==> src/rtl/pipe_hazard_ctrl_if.sv <==
// Signal bundle between the core pipeline and the hazard/CGRA sequencer.
// The core drives through master and the sequencer answers through slave.
interface pipe_hazard_ctrl_if #(
  parameter int CNT_W = 16
);
  logic [4:0]       id_rs1_i;
  logic [4:0]       id_rs2_i;
  logic             id_uses_rs2_i;
  logic             ex_memread_i;
  logic [4:0]       ex_rd_i;
  logic             ex_branch_taken_i;
  logic             ex_cgra_op_i;
  logic             cgra_ready_i;
  logic             cgra_done_i;
  logic             pc_write_o;
  logic             ifid_write_o;
  logic             ifid_flush_o;
  logic             idex_flush_o;
  logic             idex_hold_o;
  logic             cgra_start_o;
  logic             busy_o;
  logic             err_o;
  logic [CNT_W-1:0] stall_cnt_o;

  modport slave (
    input  id_rs1_i, id_rs2_i, id_uses_rs2_i, ex_memread_i, ex_rd_i,
           ex_branch_taken_i, ex_cgra_op_i, cgra_ready_i, cgra_done_i,
    output pc_write_o, ifid_write_o, ifid_flush_o, idex_flush_o,
           idex_hold_o, cgra_start_o, busy_o, err_o, stall_cnt_o
  );

  modport master (
    output id_rs1_i, id_rs2_i, id_uses_rs2_i, ex_memread_i, ex_rd_i,
           ex_branch_taken_i, ex_cgra_op_i, cgra_ready_i, cgra_done_i,
    input  pc_write_o, ifid_write_o, ifid_flush_o, idex_flush_o,
           idex_hold_o, cgra_start_o, busy_o, err_o, stall_cnt_o
  );
endinterface

==> src/rtl/pipe_hazard_ctrl.sv <==
// Pipeline hazard sequencer: load-use stalls, branch flushes and CGRA issue/wait freeze.
// Define HAZARD_PERF_CNT_EN to build the saturating stall-cycle counter.
module pipe_hazard_ctrl #(
  parameter int CGRA_TIMEOUT = 256,
  parameter int TO_W         = 9,
  parameter int CNT_W        = 16
) (
  input  logic              clk_i,
  input  logic              rst_i,
  pipe_hazard_ctrl_if.slave bus
);

  typedef enum logic [1:0] {
    ST_RUN     = 2'd0,
    ST_ISSUE   = 2'd1,
    ST_WAIT    = 2'd2,
    ST_RELEASE = 2'd3
  } state_t;

  localparam logic [TO_W-1:0] TO_LAST = TO_W'(CGRA_TIMEOUT - 1);

  state_t          state_reg;
  logic [TO_W-1:0] to_cnt_reg;
  logic            err_reg;

  logic load_use;
  logic pc_write;
  logic ifid_write;
  logic ifid_flush;
  logic idex_flush;
  logic idex_hold;
  logic cgra_start;

  assign load_use = bus.ex_memread_i && (bus.ex_rd_i != 5'd0) &&
                    ((bus.ex_rd_i == bus.id_rs1_i) ||
                     (bus.id_uses_rs2_i && (bus.ex_rd_i == bus.id_rs2_i)));

  always_comb begin
    pc_write   = 1'b1;
    ifid_write = 1'b1;
    ifid_flush = 1'b0;
    idex_flush = 1'b0;
    idex_hold  = 1'b0;
    cgra_start = 1'b0;
    if (!rst_i) begin
      unique case (state_reg)
        ST_RUN: begin
          // Branch outranks load-use: the stalled ID instruction is squashed anyway.
          if (bus.ex_cgra_op_i) begin
            pc_write   = 1'b0;
            ifid_write = 1'b0;
            idex_hold  = 1'b1;
          end else if (bus.ex_branch_taken_i) begin
            ifid_flush = 1'b1;
            idex_flush = 1'b1;
          end else if (load_use) begin
            pc_write   = 1'b0;
            ifid_write = 1'b0;
            idex_flush = 1'b1;
          end
        end
        ST_ISSUE: begin
          pc_write   = 1'b0;
          ifid_write = 1'b0;
          idex_hold  = 1'b1;
          cgra_start = 1'b1;
        end
        ST_WAIT: begin
          pc_write   = 1'b0;
          ifid_write = 1'b0;
          idex_hold  = 1'b1;
        end
        default: ;
      endcase
    end
  end

  always_ff @(posedge clk_i) begin
    if (rst_i) begin
      state_reg  <= ST_RUN;
      to_cnt_reg <= '0;
      err_reg    <= 1'b0;
    end else begin
      unique case (state_reg)
        ST_RUN: begin
          if (bus.ex_cgra_op_i) begin
            state_reg  <= ST_ISSUE;
            to_cnt_reg <= '0;
          end
        end
        ST_ISSUE: begin
          if (to_cnt_reg == TO_LAST) begin
            err_reg   <= 1'b1;
            state_reg <= ST_RELEASE;
          end else begin
            to_cnt_reg <= to_cnt_reg + 1'b1;
            if (bus.cgra_ready_i) state_reg <= ST_WAIT;
          end
        end
        ST_WAIT: begin
          // A result arriving on the last allowed cycle still counts as success.
          if (bus.cgra_done_i) begin
            state_reg <= ST_RELEASE;
          end else if (to_cnt_reg == TO_LAST) begin
            err_reg   <= 1'b1;
            state_reg <= ST_RELEASE;
          end else begin
            to_cnt_reg <= to_cnt_reg + 1'b1;
          end
        end
        default: state_reg <= ST_RUN;
      endcase
    end
  end

`ifdef HAZARD_PERF_CNT_EN
  logic [CNT_W-1:0] stall_cnt_reg;

  always_ff @(posedge clk_i) begin
    if (rst_i) begin
      stall_cnt_reg <= '0;
    end else if (!pc_write && (stall_cnt_reg != {CNT_W{1'b1}})) begin
      stall_cnt_reg <= stall_cnt_reg + 1'b1;
    end
  end

  assign bus.stall_cnt_o = stall_cnt_reg;
`else
  assign bus.stall_cnt_o = '0;
`endif

  assign bus.pc_write_o   = pc_write;
  assign bus.ifid_write_o = ifid_write;
  assign bus.ifid_flush_o = ifid_flush;
  assign bus.idex_flush_o = idex_flush;
  assign bus.idex_hold_o  = idex_hold;
  assign bus.cgra_start_o = cgra_start;
  assign bus.busy_o       = !rst_i && (state_reg != ST_RUN);
  assign bus.err_o        = err_reg;

endmodule

==> src/flat_wrapper.sv <==
// flat-port wrapper written by rule: the top's interface ports become plain ports
module pipe_hazard_ctrl_flat 
#(
  parameter int CGRA_TIMEOUT = 256,
  parameter int TO_W         = 9,
  parameter int CNT_W        = 16
)
  (clk_i, rst_i, bus_id_rs1_i, bus_id_rs2_i, bus_id_uses_rs2_i, bus_ex_memread_i, bus_ex_rd_i, bus_ex_branch_taken_i, bus_ex_cgra_op_i, bus_cgra_ready_i, bus_cgra_done_i, bus_pc_write_o, bus_ifid_write_o, bus_ifid_flush_o, bus_idex_flush_o, bus_idex_hold_o, bus_cgra_start_o, bus_busy_o, bus_err_o, bus_stall_cnt_o);
  pipe_hazard_ctrl_if #(.CNT_W(CNT_W)) bus_i ();
  input  logic clk_i;
  input  logic rst_i;
  input wire logic [$bits(bus_i.id_rs1_i)-1:0] bus_id_rs1_i;
  input wire logic [$bits(bus_i.id_rs2_i)-1:0] bus_id_rs2_i;
  input wire logic [$bits(bus_i.id_uses_rs2_i)-1:0] bus_id_uses_rs2_i;
  input wire logic [$bits(bus_i.ex_memread_i)-1:0] bus_ex_memread_i;
  input wire logic [$bits(bus_i.ex_rd_i)-1:0] bus_ex_rd_i;
  input wire logic [$bits(bus_i.ex_branch_taken_i)-1:0] bus_ex_branch_taken_i;
  input wire logic [$bits(bus_i.ex_cgra_op_i)-1:0] bus_ex_cgra_op_i;
  input wire logic [$bits(bus_i.cgra_ready_i)-1:0] bus_cgra_ready_i;
  input wire logic [$bits(bus_i.cgra_done_i)-1:0] bus_cgra_done_i;
  output wire logic [$bits(bus_i.pc_write_o)-1:0] bus_pc_write_o;
  output wire logic [$bits(bus_i.ifid_write_o)-1:0] bus_ifid_write_o;
  output wire logic [$bits(bus_i.ifid_flush_o)-1:0] bus_ifid_flush_o;
  output wire logic [$bits(bus_i.idex_flush_o)-1:0] bus_idex_flush_o;
  output wire logic [$bits(bus_i.idex_hold_o)-1:0] bus_idex_hold_o;
  output wire logic [$bits(bus_i.cgra_start_o)-1:0] bus_cgra_start_o;
  output wire logic [$bits(bus_i.busy_o)-1:0] bus_busy_o;
  output wire logic [$bits(bus_i.err_o)-1:0] bus_err_o;
  output wire logic [$bits(bus_i.stall_cnt_o)-1:0] bus_stall_cnt_o;
  assign bus_i.id_rs1_i = bus_id_rs1_i;
  assign bus_i.id_rs2_i = bus_id_rs2_i;
  assign bus_i.id_uses_rs2_i = bus_id_uses_rs2_i;
  assign bus_i.ex_memread_i = bus_ex_memread_i;
  assign bus_i.ex_rd_i = bus_ex_rd_i;
  assign bus_i.ex_branch_taken_i = bus_ex_branch_taken_i;
  assign bus_i.ex_cgra_op_i = bus_ex_cgra_op_i;
  assign bus_i.cgra_ready_i = bus_cgra_ready_i;
  assign bus_i.cgra_done_i = bus_cgra_done_i;
  assign bus_pc_write_o = bus_i.pc_write_o;
  assign bus_ifid_write_o = bus_i.ifid_write_o;
  assign bus_ifid_flush_o = bus_i.ifid_flush_o;
  assign bus_idex_flush_o = bus_i.idex_flush_o;
  assign bus_idex_hold_o = bus_i.idex_hold_o;
  assign bus_cgra_start_o = bus_i.cgra_start_o;
  assign bus_busy_o = bus_i.busy_o;
  assign bus_err_o = bus_i.err_o;
  assign bus_stall_cnt_o = bus_i.stall_cnt_o;
  pipe_hazard_ctrl #(.CGRA_TIMEOUT(CGRA_TIMEOUT), .TO_W(TO_W), .CNT_W(CNT_W)) u_core (.clk_i(clk_i), .rst_i(rst_i), .bus(bus_i));
endmodule
==> config.mk <==
export PLATFORM = ihp-sg13g2
export DESIGN_NAME = pipe_hazard_ctrl_flat
export DESIGN_NICKNAME = d
export VERILOG_FILES = /design/src/rtl/pipe_hazard_ctrl_if.sv /design/src/rtl/pipe_hazard_ctrl.sv /design/src/flat_wrapper.sv
export SDC_FILE = /design/constraint.sdc
export NUM_CORES = 1
export LEC_CHECK = 0
export BUFFER_PORTS_ARGS = -buffer_cell sg13g2_buf_2
export CELL_PAD_IN_SITES_DETAIL_PLACEMENT = 1
export CELL_PAD_IN_SITES_GLOBAL_PLACEMENT = 1
export CORE_MARGIN = 24
export CORE_UTILIZATION = 35
export DETAILED_ROUTE_END_ITERATION = 10
export GPL_ROUTABILITY_DRIVEN = 0
export GPL_TIMING_DRIVEN = 0
export PLACE_DENSITY_LB_ADDON = 0.1
export SYNTH_ARGS = -nofsm -noshare
export SYNTH_HDL_FRONTEND = slang
export SYNTH_SLANG_ARGS = --single-unit
==> constraint.sdc <==
create_clock -name clk_i -period 1.7 [get_ports clk_i]
set_input_delay 0.51 -clock clk_i [delete_from_list [all_inputs] [get_ports clk_i]]
set_output_delay 0.51 -clock clk_i [all_outputs]
set_load 0.1 [all_outputs]
==> metrics.txt, run 1 <==
well-tap cell count 0; final hold vios 0; share of layout cells above drive strength 1 25.0%; multi-input logic area between 900 and 1000 um^2; Worst Hold End u_core.bus.err_o; 1st-pass router iterations 4; first-pass GRT wire length 7110 um; #FFs+latches synth 12; vias in the first global route approximately 1,100; Die Ht about 120 um; drt initial violations 56; total congestion overflow 0; PwrDens 358 nW/um^2; Reg2Reg Depth 5; synth warn 1; worst hold margin between 0.2 and 0.3 ns; Peak supply drop around 1.7 mV; stages on the worst setup path 7; most frequent cells in the layout 23 x buf_2, 19 x buf_1, 16 x tielo, 13 x a21oi_1; power consumption ~0.9 mW; RSZ-0062 raised after global routing true; clock tree root driver cell buf_4; WP data required about 1.2 ns; Routed WL 4640 um; max-fanout violation count 0; storage element area 588 um^2; Layout area overhead 45.6%; worst clock skew just over 0.002 ns; NumNets Final ~220; final setup margin -0.118 ns; via count between 900 and 1,000; I/O pins 47; largest net degree at the start of global routing 9; CP Launch Type primary input; Slew Viols, Final 0; Reg2Reg Setup Slack approximately 0.56 ns; DIE AREA approximately 14,000 um^2; WP buf/inv 3; post-route ant nets 0; overall global routing resource usage ~4.7%; register area share after synthesis about a third; width of the die approximately 120 um; routed len/inst between 20 and 25 um; status finished with violations; Crit Path Max Fanout 3; hold_sp u_core.bus.err_o; Hold Path Stages 2; crit end category output port; fill cell count between 300 and 400; dpl cells 187; DRC 0; critical path class in2out; Final min period between 1.5 and 2 ns; Sink Count 12; antenna violations before repair 0; worst-case clock buffer depth 2; measured slew at the worst slew-check pin roughly 0.32 ns; endpoints failing setup 3; terminus of the critical flop-to-flop path u_core.to_cnt_reg[4]; RR Startpoint u_core.state_reg[0]; fmax roughly 550 MHz; # Max-Cap Violations 0; most frequent CP cell o21ai_1; CTS Hold Bufs 0; Syn Std Cell Area roughly 1700 um^2; Rel. slew slack 87.1%; Non-Filler Instances 192; Rows 17; cell family with most CP delay simple AND/OR/NAND/NOR gates; DPL Wire Length a little under 4000 um; ant diodes 0; fin crit share 107%; Top FF cell, synth dfrbpq_1; max reg flops 9; htree depth 1; Critical Path AT 1.31 ns; cells after synthesis 130; Crit-path slowest cell or4_1; commonest non-fill, non-tap cell in the layout buf_2; # port buffers 30; Initial Util a little under two fifths; Vias/cell 5.20; violated checks negative setup slack; Leak between 100 and 150 nW; Post-Syn Area per Cell approximately 13 um^2; clock latency on the worst-skew pair 0.17 ns; core area between 4000 and 5000 um^2; CP max stage delay 0.20 ns; HP Class reg2reg; crit path cell chain buf_2 > or4_1 > o21ai_1 > buf_1 > o21ai_1 > and2_2 > buf_16; Worst-path clk slew approximately 0.04 ns; synth unique cells 30; CTS tree done; Num CTS Buffers 3
where the power goes:
part           internal (mW)  switching [mW]
clock network         0.0650          0.0599
logic                  0.118           0.231
registers              0.399          0.0130
Yosys cell counts (all sizes together) (2+ instances only):
cell type	count	area [um^2]
a21oi	14	127
o21ai	7	63.5
buf	19	154
a21o	2	25.4
inv	9	50.8
xor2	10	145
nor2b	5	49.0
dfrbpq	12	588
nand2	3	21.8
nand3	5	45.4
nor2	10	72.6
nand2b	5	50.8
nand4	2	21.8
a22oi	2	21.7
and2	5	45.4
nor3	11	114
worst max-delay path by stage:
stage                         start                to  slack [ns]
finish               bus_ex_rd_i[4]  bus_idex_flush_o       -0.12
global route         bus_ex_rd_i[4]  bus_idex_flush_o       -0.18
CTS                 bus_id_rs2_i[0]  bus_idex_flush_o       -0.14
detailed placement   bus_ex_rd_i[3]    bus_pc_write_o       -0.33
global placement     bus_ex_rd_i[3]    bus_pc_write_o       -0.27
floorplan                     rst_i    bus_pc_write_o       -0.32
what timing repair did:
| action | CTS | global route |
|---|---|---|
| setup buffers | 0 | 2 |
| resized for setup | 16 | 2 |
| endpoints found under the setup margin | 5 | 4 |
| pin swaps | 8 | 5 |
area by class of cell:
class	instances	area share, %
Multi-Input combinational cell	88	37.5
Sequential cell	12	23.8
Timing Repair Buffer	33	19.8
Tie cell	28	8.21
Buffer	19	6.89
Inverter	9	2.05
Clock buffer	3	1.76
stage by stage:
step / worst slack (ns) / TNS (ns) / cell area [um^2] / utilization (%)
2_1_floorplan: -0.319 / -0.454 / 1920 / -
3_3_place_gp: -0.270 / -0.683 / 2200 / 49.1
3_5_place_dp: -0.334 / -0.887 / 2200 / 49.2
4_1_cts: -0.137 / -0.344 / 2420 / 54.0
5_1_grt: -0.182 / -0.459 / 2470 / 55.3
6_report: -0.118 / -0.283 / 2470 / 55.3
worst reg2reg max path: cells and delay by family, from the launching register on:
kind / cells / stage delay (ns)
compound gates: 1 / 0.07
xor+xnor: 1 / 0.34
buf+inv: 1 / 0.10
flops: 1 / 0.28
simple gates: 2 / 0.22
routing by layer:
metal | wire length, um | up-vias | part of all wire (%) | track usage (%)
Metal1 | - | 527 | - | -
Metal2 | 2500 | 437 | 54 | 11.6
Metal3 | 2000 | 32 | 43 | 7.33
Metal4 | 142 | 2 | 3.1 | 0.303
Metal5 | 1 | - | 0.022 | 0
kinds of logic after synthesis:
logic type,share of synthesized area (%)
AND/OR/NAND/NOR,28.3
AO/OA/AOI/OAI,14.8
XOR/XNOR,9.39
buffers and inverters,12.1
other,0.854
flip-flops,34.6
Note: power is estimated with default switching activity, not from simulation.
==> run 2, diff against run 1 <==
--- a/config.mk
+++ b/config.mk
@@ -5,6 +5,7 @@
 export SDC_FILE = /design/constraint.sdc
 export NUM_CORES = 1
 export LEC_CHECK = 0
+export ABC_AREA = 1
 export BUFFER_PORTS_ARGS = -buffer_cell sg13g2_buf_2
 export CELL_PAD_IN_SITES_DETAIL_PLACEMENT = 1
 export CELL_PAD_IN_SITES_GLOBAL_PLACEMENT = 1
==> run 2 against run 1 <==
  * The flow still finishes with violations (negative setup slack)
  * Worst setup slack improved by 0.033 ns
  * Clock skew about the same
  * First-iteration DRC count decreased by 32%
  * Sequential power grew 25%
  * Highest routed layer is now Metal4
==> metrics.txt, run 2 <==
CP Launch Type primary input; vias in the first global route roughly 1,200; Sw Share between 40% and 50%; Top FF cell, synth dfrbpq_1; 1st-pass router iterations 4; HP Class reg2reg; routed len/inst between 20 and 25 um; fin crit share 105%; Num CTS Buffers 3; synth top area cells dfrbpq_1 32%, nand2_1 9.4%, nor2_1 8.7%; Worst-path clk slew ~0.040 ns; final hold vios 0; max reg flops 9; critical path class in2out; crit end category output port; Leak about 130 nW; Routed WL between 5000 and 6000 um; core area 4930 um^2; antenna violations before repair 0; postcts setup bufs 0; cell with the most instances after synthesis nand2_1; first-pass GRT wire length 7950 um; status finished with violations; Die Ht ~120 um; Hold Path Stages 2; width of the die around 120 um; Syn Std Cell Area roughly 1800 um^2; endpoints failing setup 3; terminus of the critical flop-to-flop path u_core.to_cnt_reg[1]; commonest non-fill, non-tap cell in the layout nand2_1; CTS tree done; clock tree root driver cell buf_4; measured slew at the worst slew-check pin 0.319 ns; RSZ-0062 raised after global routing true; DPL Wire Length around 4200 um; total congestion overflow 0; Post-synth top cells 24 x nand2_1, 22 x nor2_1, 18 x inv_1; overall global routing resource usage under 10%; Clk pwr share a little under a tenth; leading area contributor after synthesis dfrbpq_1; fmax 560 MHz; final setup margin -0.0853 ns; power share of the combinational group a little over half; DRC 0; # port buffers 29; ant diodes 0; worst clock skew 0.00215 ns; violated checks negative setup slack; NumNets Final 248; fin util between 50% and 60%; I/O pins 47; sequential share of power 38.6%; Peak supply drop roughly 7.5 mV; Reg2Reg Setup Slack approximately 0.2 ns; PwrDens ~500 nW/um^2; Reg2Reg Depth 10; Initial Util 37.4%; DIE AREA between 10,000 and 15,000 um^2; largest net degree at the start of global routing 9; top cell type's share of synthesized area a little under a third; P_int 0.752 mW; Sink Count 12; post-route ant nets 0; via count roughly 1,100; register area share after synthesis 31.9%; hold_sp u_core.bus.err_o; switching power 0.579 mW; Slew Viols, Final 0; RR Startpoint u_core.to_cnt_reg[1]; Layout area overhead 44.6%; Vias/cell between 4 and 5; # Max-Cap Violations 0; most frequent cells in the layout 23 x nand2_1, 18 x nor2_1, 18 x buf_1, 18 x buf_2, 17 x nand3_1; max-fanout violation count 0; drt initial violations 38; clock latency on the worst-skew pair ~0.17 ns; worst-case clock buffer depth 2; Rel. slew slack between 80% and 90%; Critical Path AT around 1.3 ns; Rows 18; share of layout cells above drive strength 1 about 27%; cells after synthesis 161; WP data required ~1.2 ns; #FFs+latches synth 12; Crit Path Max Fanout 2; synth unique cells 25; Worst Hold End u_core.bus.err_o; Post-Syn Area per Cell ~11 um^2; htree depth 1; Final min period between 1.5 and 2 ns; synth warn 1; well-tap cell count 0; worst hold margin ~0.30 ns
run 2: routing by layer:
| layer | vias to the layer above | wire (um) | part of all wire [%] | global-route usage (%) |
|---|---|---|---|---|
| Metal1 | 604 | - | - | - |
| Metal2 | 485 | 3040 | 60 | 13.7 |
| Metal3 | 12 | 2020 | 40 | 7.07 |
| Metal4 | 0 | 29 | 0.57 | 0 |
| Metal5 | - | 0 | 0 | 0 |
run 2: power by group through the flow:
stage	clock (mW)	combinational, mW	sequential [mW]
floorplan	0	0.503	0.506
global placement	0	0.607	0.516
detailed placement	0	0.635	0.519
CTS	0.128	0.685	0.513
global route	0.140	0.760	0.518
finish	0.124	0.694	0.513
run 2: cells by family (layout without fill, tap and decap cells):
group,count (synthesis),in the layout,synth area share [%]
AOI/OAI and AO/OA,18,18,9.64
DFF,12,12,31.9
buffers and inverters,42,78,15.7
and+or+nand+nor,79,79,35.7
xor gates and xnor gates,8,8,6.29
other,2,28,0.787
run 2: per-stage QoR:
stage	total power, mW	setup WS (ns)	instances	cell area [um^2]	setup TNS, ns
after floorplan	1.01	-0.371	187	2090	-0.623
after global placement	1.12	-0.187	216	2350	-0.470
after detailed placement	1.15	-0.336	220	2380	-1.07
after CTS	1.33	-0.0774	223	2600	-0.186
after global routing	1.42	-0.138	223	2670	-0.391
final	1.33	-0.0853	223	2670	-0.218
run 2: cell type report:
cell class | instances | area, um^2
Inverter | 23 | 147
Timing Repair Buffer | 33 | 513
Sequential cell | 12 | 588
Multi-Input combinational cell | 105 | 1010
Clock buffer | 3 | 43.5
Fill cell | 379 | 2260
Buffer | 19 | 169
Tie cell | 28 | 203
run 2: worst max-delay path by stage:
stage | start | end | slack (ns) | depth (start not counted)
floorplan | bus_ex_cgra_op_i | bus_pc_write_o | -0.37 | 6
finish | bus_id_rs1_i[0] | bus_pc_write_o | -0.09 | 8
global route | bus_id_rs1_i[0] | bus_pc_write_o | -0.14 | 8
CTS | bus_id_rs2_i[0] | bus_pc_write_o | -0.08 | 8
global placement | bus_ex_rd_i[0] | bus_pc_write_o | -0.19 | 8
detailed placement | rst_i | bus_pc_write_o | -0.34 | 9
run 2: critical path, stage by stage:
cell	delay, ns
buf_16	0.06
xor2_1	0.10
nor3_1	0.11
nand3_1	0.11
a21oi_2	0.11
a21oi_2	0.09
buf_8	0.09
buf_16	0.08
run 2: what timing repair did:
action,CTS,global route
pin swaps,7,1
gates resized for setup,21,6
setup endpoints to repair,4,4
hold buffers,0,0
hold endpoints to repair,0,0
==> run 3, diff against run 2 <==
==> constraint.sdc (replaced) <==
create_clock -name clk_i -period 1.7 [get_ports clk_i]
set_input_delay 0.51 -clock clk_i [delete_from_list [all_inputs] [get_ports clk_i]]
set_output_delay 0.51 -clock clk_i [all_outputs]
set_load 0.005 [all_outputs]
==> run 3 against run 2 <==
  * The run still ends with negative setup slack unresolved
  * Design area down 5.0%
  * Sequential power hardly changed
  * Utilization shrank 2.7 points
  * Register-to-register slack improved by 0.04 ns
  * Critical path depth unchanged
  * Power decreased by 20%
  * Global-route usage shrank 0.23 points
  * Combinational power fell by 37%
  * Largest power group is now sequential cells
  * Sequential cell count did not move
  * Critical path type unchanged
==> metrics.txt, run 3 (same netlist as run 2, synthesis figures left out) <==
max-fanout violation count 0; worst-case clock buffer depth 2; antenna violations before repair 0; routed len/inst 22.7 um; worst clock skew about 0.00045 ns; I/O pins 47; max reg flops 9; HP Class reg2reg; CTS tree done; # port buffers 29; total congestion overflow 0; most frequent cells in the layout 26 x buf_2, 24 x nand2_1, 22 x nor2_1, 18 x buf_1; power consumption between 1 and 1.5 mW; violated checks negative setup slack; share of layout cells above drive strength 1 a little under a quarter; commonest non-fill, non-tap cell in the layout buf_2; Non-Filler Instances between 200 and 250; status finished with violations; Layout area overhead 37.5%; # Max-Cap Violations 0; vias in the first global route ~1,200; post-route ant nets 0; Leak 138 nW; measured slew at the worst slew-check pin 0.299 ns; CP Launch Type primary input; core area a little under 5000 um^2; ant diodes 0; postcts setup bufs 0; htree depth 1; Slew Viols, Final 0; Peak supply drop 3.04 mV; drt initial violations 54; Num CTS Buffers 3; final setup margin -0.0427 ns; WP data required between 1 and 1.5 ns; CTS Hold Bufs 0; Routed WL 5040 um; WL Metal2 2990 um; DPL Wire Length 4280 um; most frequent CP cell nor2_1; Worst-path clk slew roughly 0.040 ns; clock tree root driver cell buf_4; Crit-path slowest cell xor2_1; width of the die 121 um; fill cell count 380; Initial Util 37.4%; Vias/cell a little under 5; fin crit share 103%; Final min period roughly 1.7 ns; crit end category output port; RSZ-0062 raised after global routing true; largest net degree at the start of global routing 9; Critical Path AT around 1.2 ns; DRC 0; fmax between 500 and 600 MHz; 1st-pass router iterations 4; crit path cell chain buf_2 > xor2_1 > nor2_1 > nand3_1 > a21oi_2 > nor2_1 > nor2_1 > buf_2; final hold vios 0; endpoints failing setup 1; CP max stage delay around 0.12 ns; dpl cells 220; Rel. slew slack ~88%; first-pass GRT wire length around 7700 um; DIE AREA between 10,000 and 15,000 um^2; Die Ht between 100 and 150 um; well-tap cell count 0; critical path class in2out; Crit Path Max Fanout 3; via count 1,080; clock latency on the worst-skew pair 0.17 ns; DR WL Metal3 2020 um; Metal4 WL 25 um; overall global routing resource usage approximately 4.8%; Sink Count 12; NumNets Final 247; PwrDens approximately 420 nW/um^2; Rows 18
run 3: critical path: cells and delay by family:
kind                      cells  cell delay, ns
AOI/OAI and AO/OA             1            0.11
xor gates and xnor gates      1            0.12
buffers and inverters         2            0.17
and+or+nand+nor               4            0.32
run 3: timing repair:
| item | 4_1_cts | 5_1_grt |
|---|---|---|
| resized for setup | 9 | 7 |
| endpoints found under the setup margin | 4 | 3 |
| pin swaps | 7 | 10 |
run 3: power by group:
part	switching, mW	total, mW	internal (mW)
Combinational	0.262	0.435	0.173
Sequential	0.0467	0.511	0.465
Clock	0.0578	0.123	0.0649
run 3: routing by layer:
metal	vias to the layer above	global-route usage, %	part of all wire (%)
Metal4	0	0	0.50
Metal2	476	13.3	59
Metal1	598	-	-
Metal3	6	6.60	40
Metal5	-	0	0
run 3: path summary, 6_finish.rpt:
kind / startpoint / to / slack (ns) / cells after the start
worst min register to register: u_core.bus.err_o / u_core.bus.err_o / 0.29 / 2
worst max-delay path: bus_ex_rd_i[1] / bus_idex_flush_o / -0.04 / 8
worst max register to register: u_core.to_cnt_reg[0] / u_core.to_cnt_reg[7] / 0.24 / 10
worst min-delay path: u_core.bus.err_o / u_core.bus.err_o / 0.29 / 2
run 3: area by class of cell:
cell class	instances	area (um^2)	share of cell area, %
multi-input combinational	105	971	38.3
timing repair buffer	33	446	17.6
sequential	12	588	23.2
clock buffer	3	43.5	1.72
buffer	18	145	5.72
tie	28	203	8.01
inverter	23	140	5.51
run 3: stage by stage:
| stage | instance area, um^2 | setup WS, ns | setup TNS [ns] | hold slack (ns) | utilization, % |
|---|---|---|---|---|---|
| after floorplan | 2030 | 0.142 | 0 | 0.269 | - |
| after global placement | 2300 | -0.0688 | -0.0982 | 0.274 | 46.6 |
| after detailed placement | 2330 | -0.176 | -0.401 | 0.283 | 47.2 |
| after CTS | 2440 | -0.0112 | -0.0112 | 0.296 | 49.4 |
| after global routing | 2540 | -0.100 | -0.189 | 0.319 | 51.4 |
| final | 2540 | -0.0427 | -0.0427 | 0.290 | 51.4 |
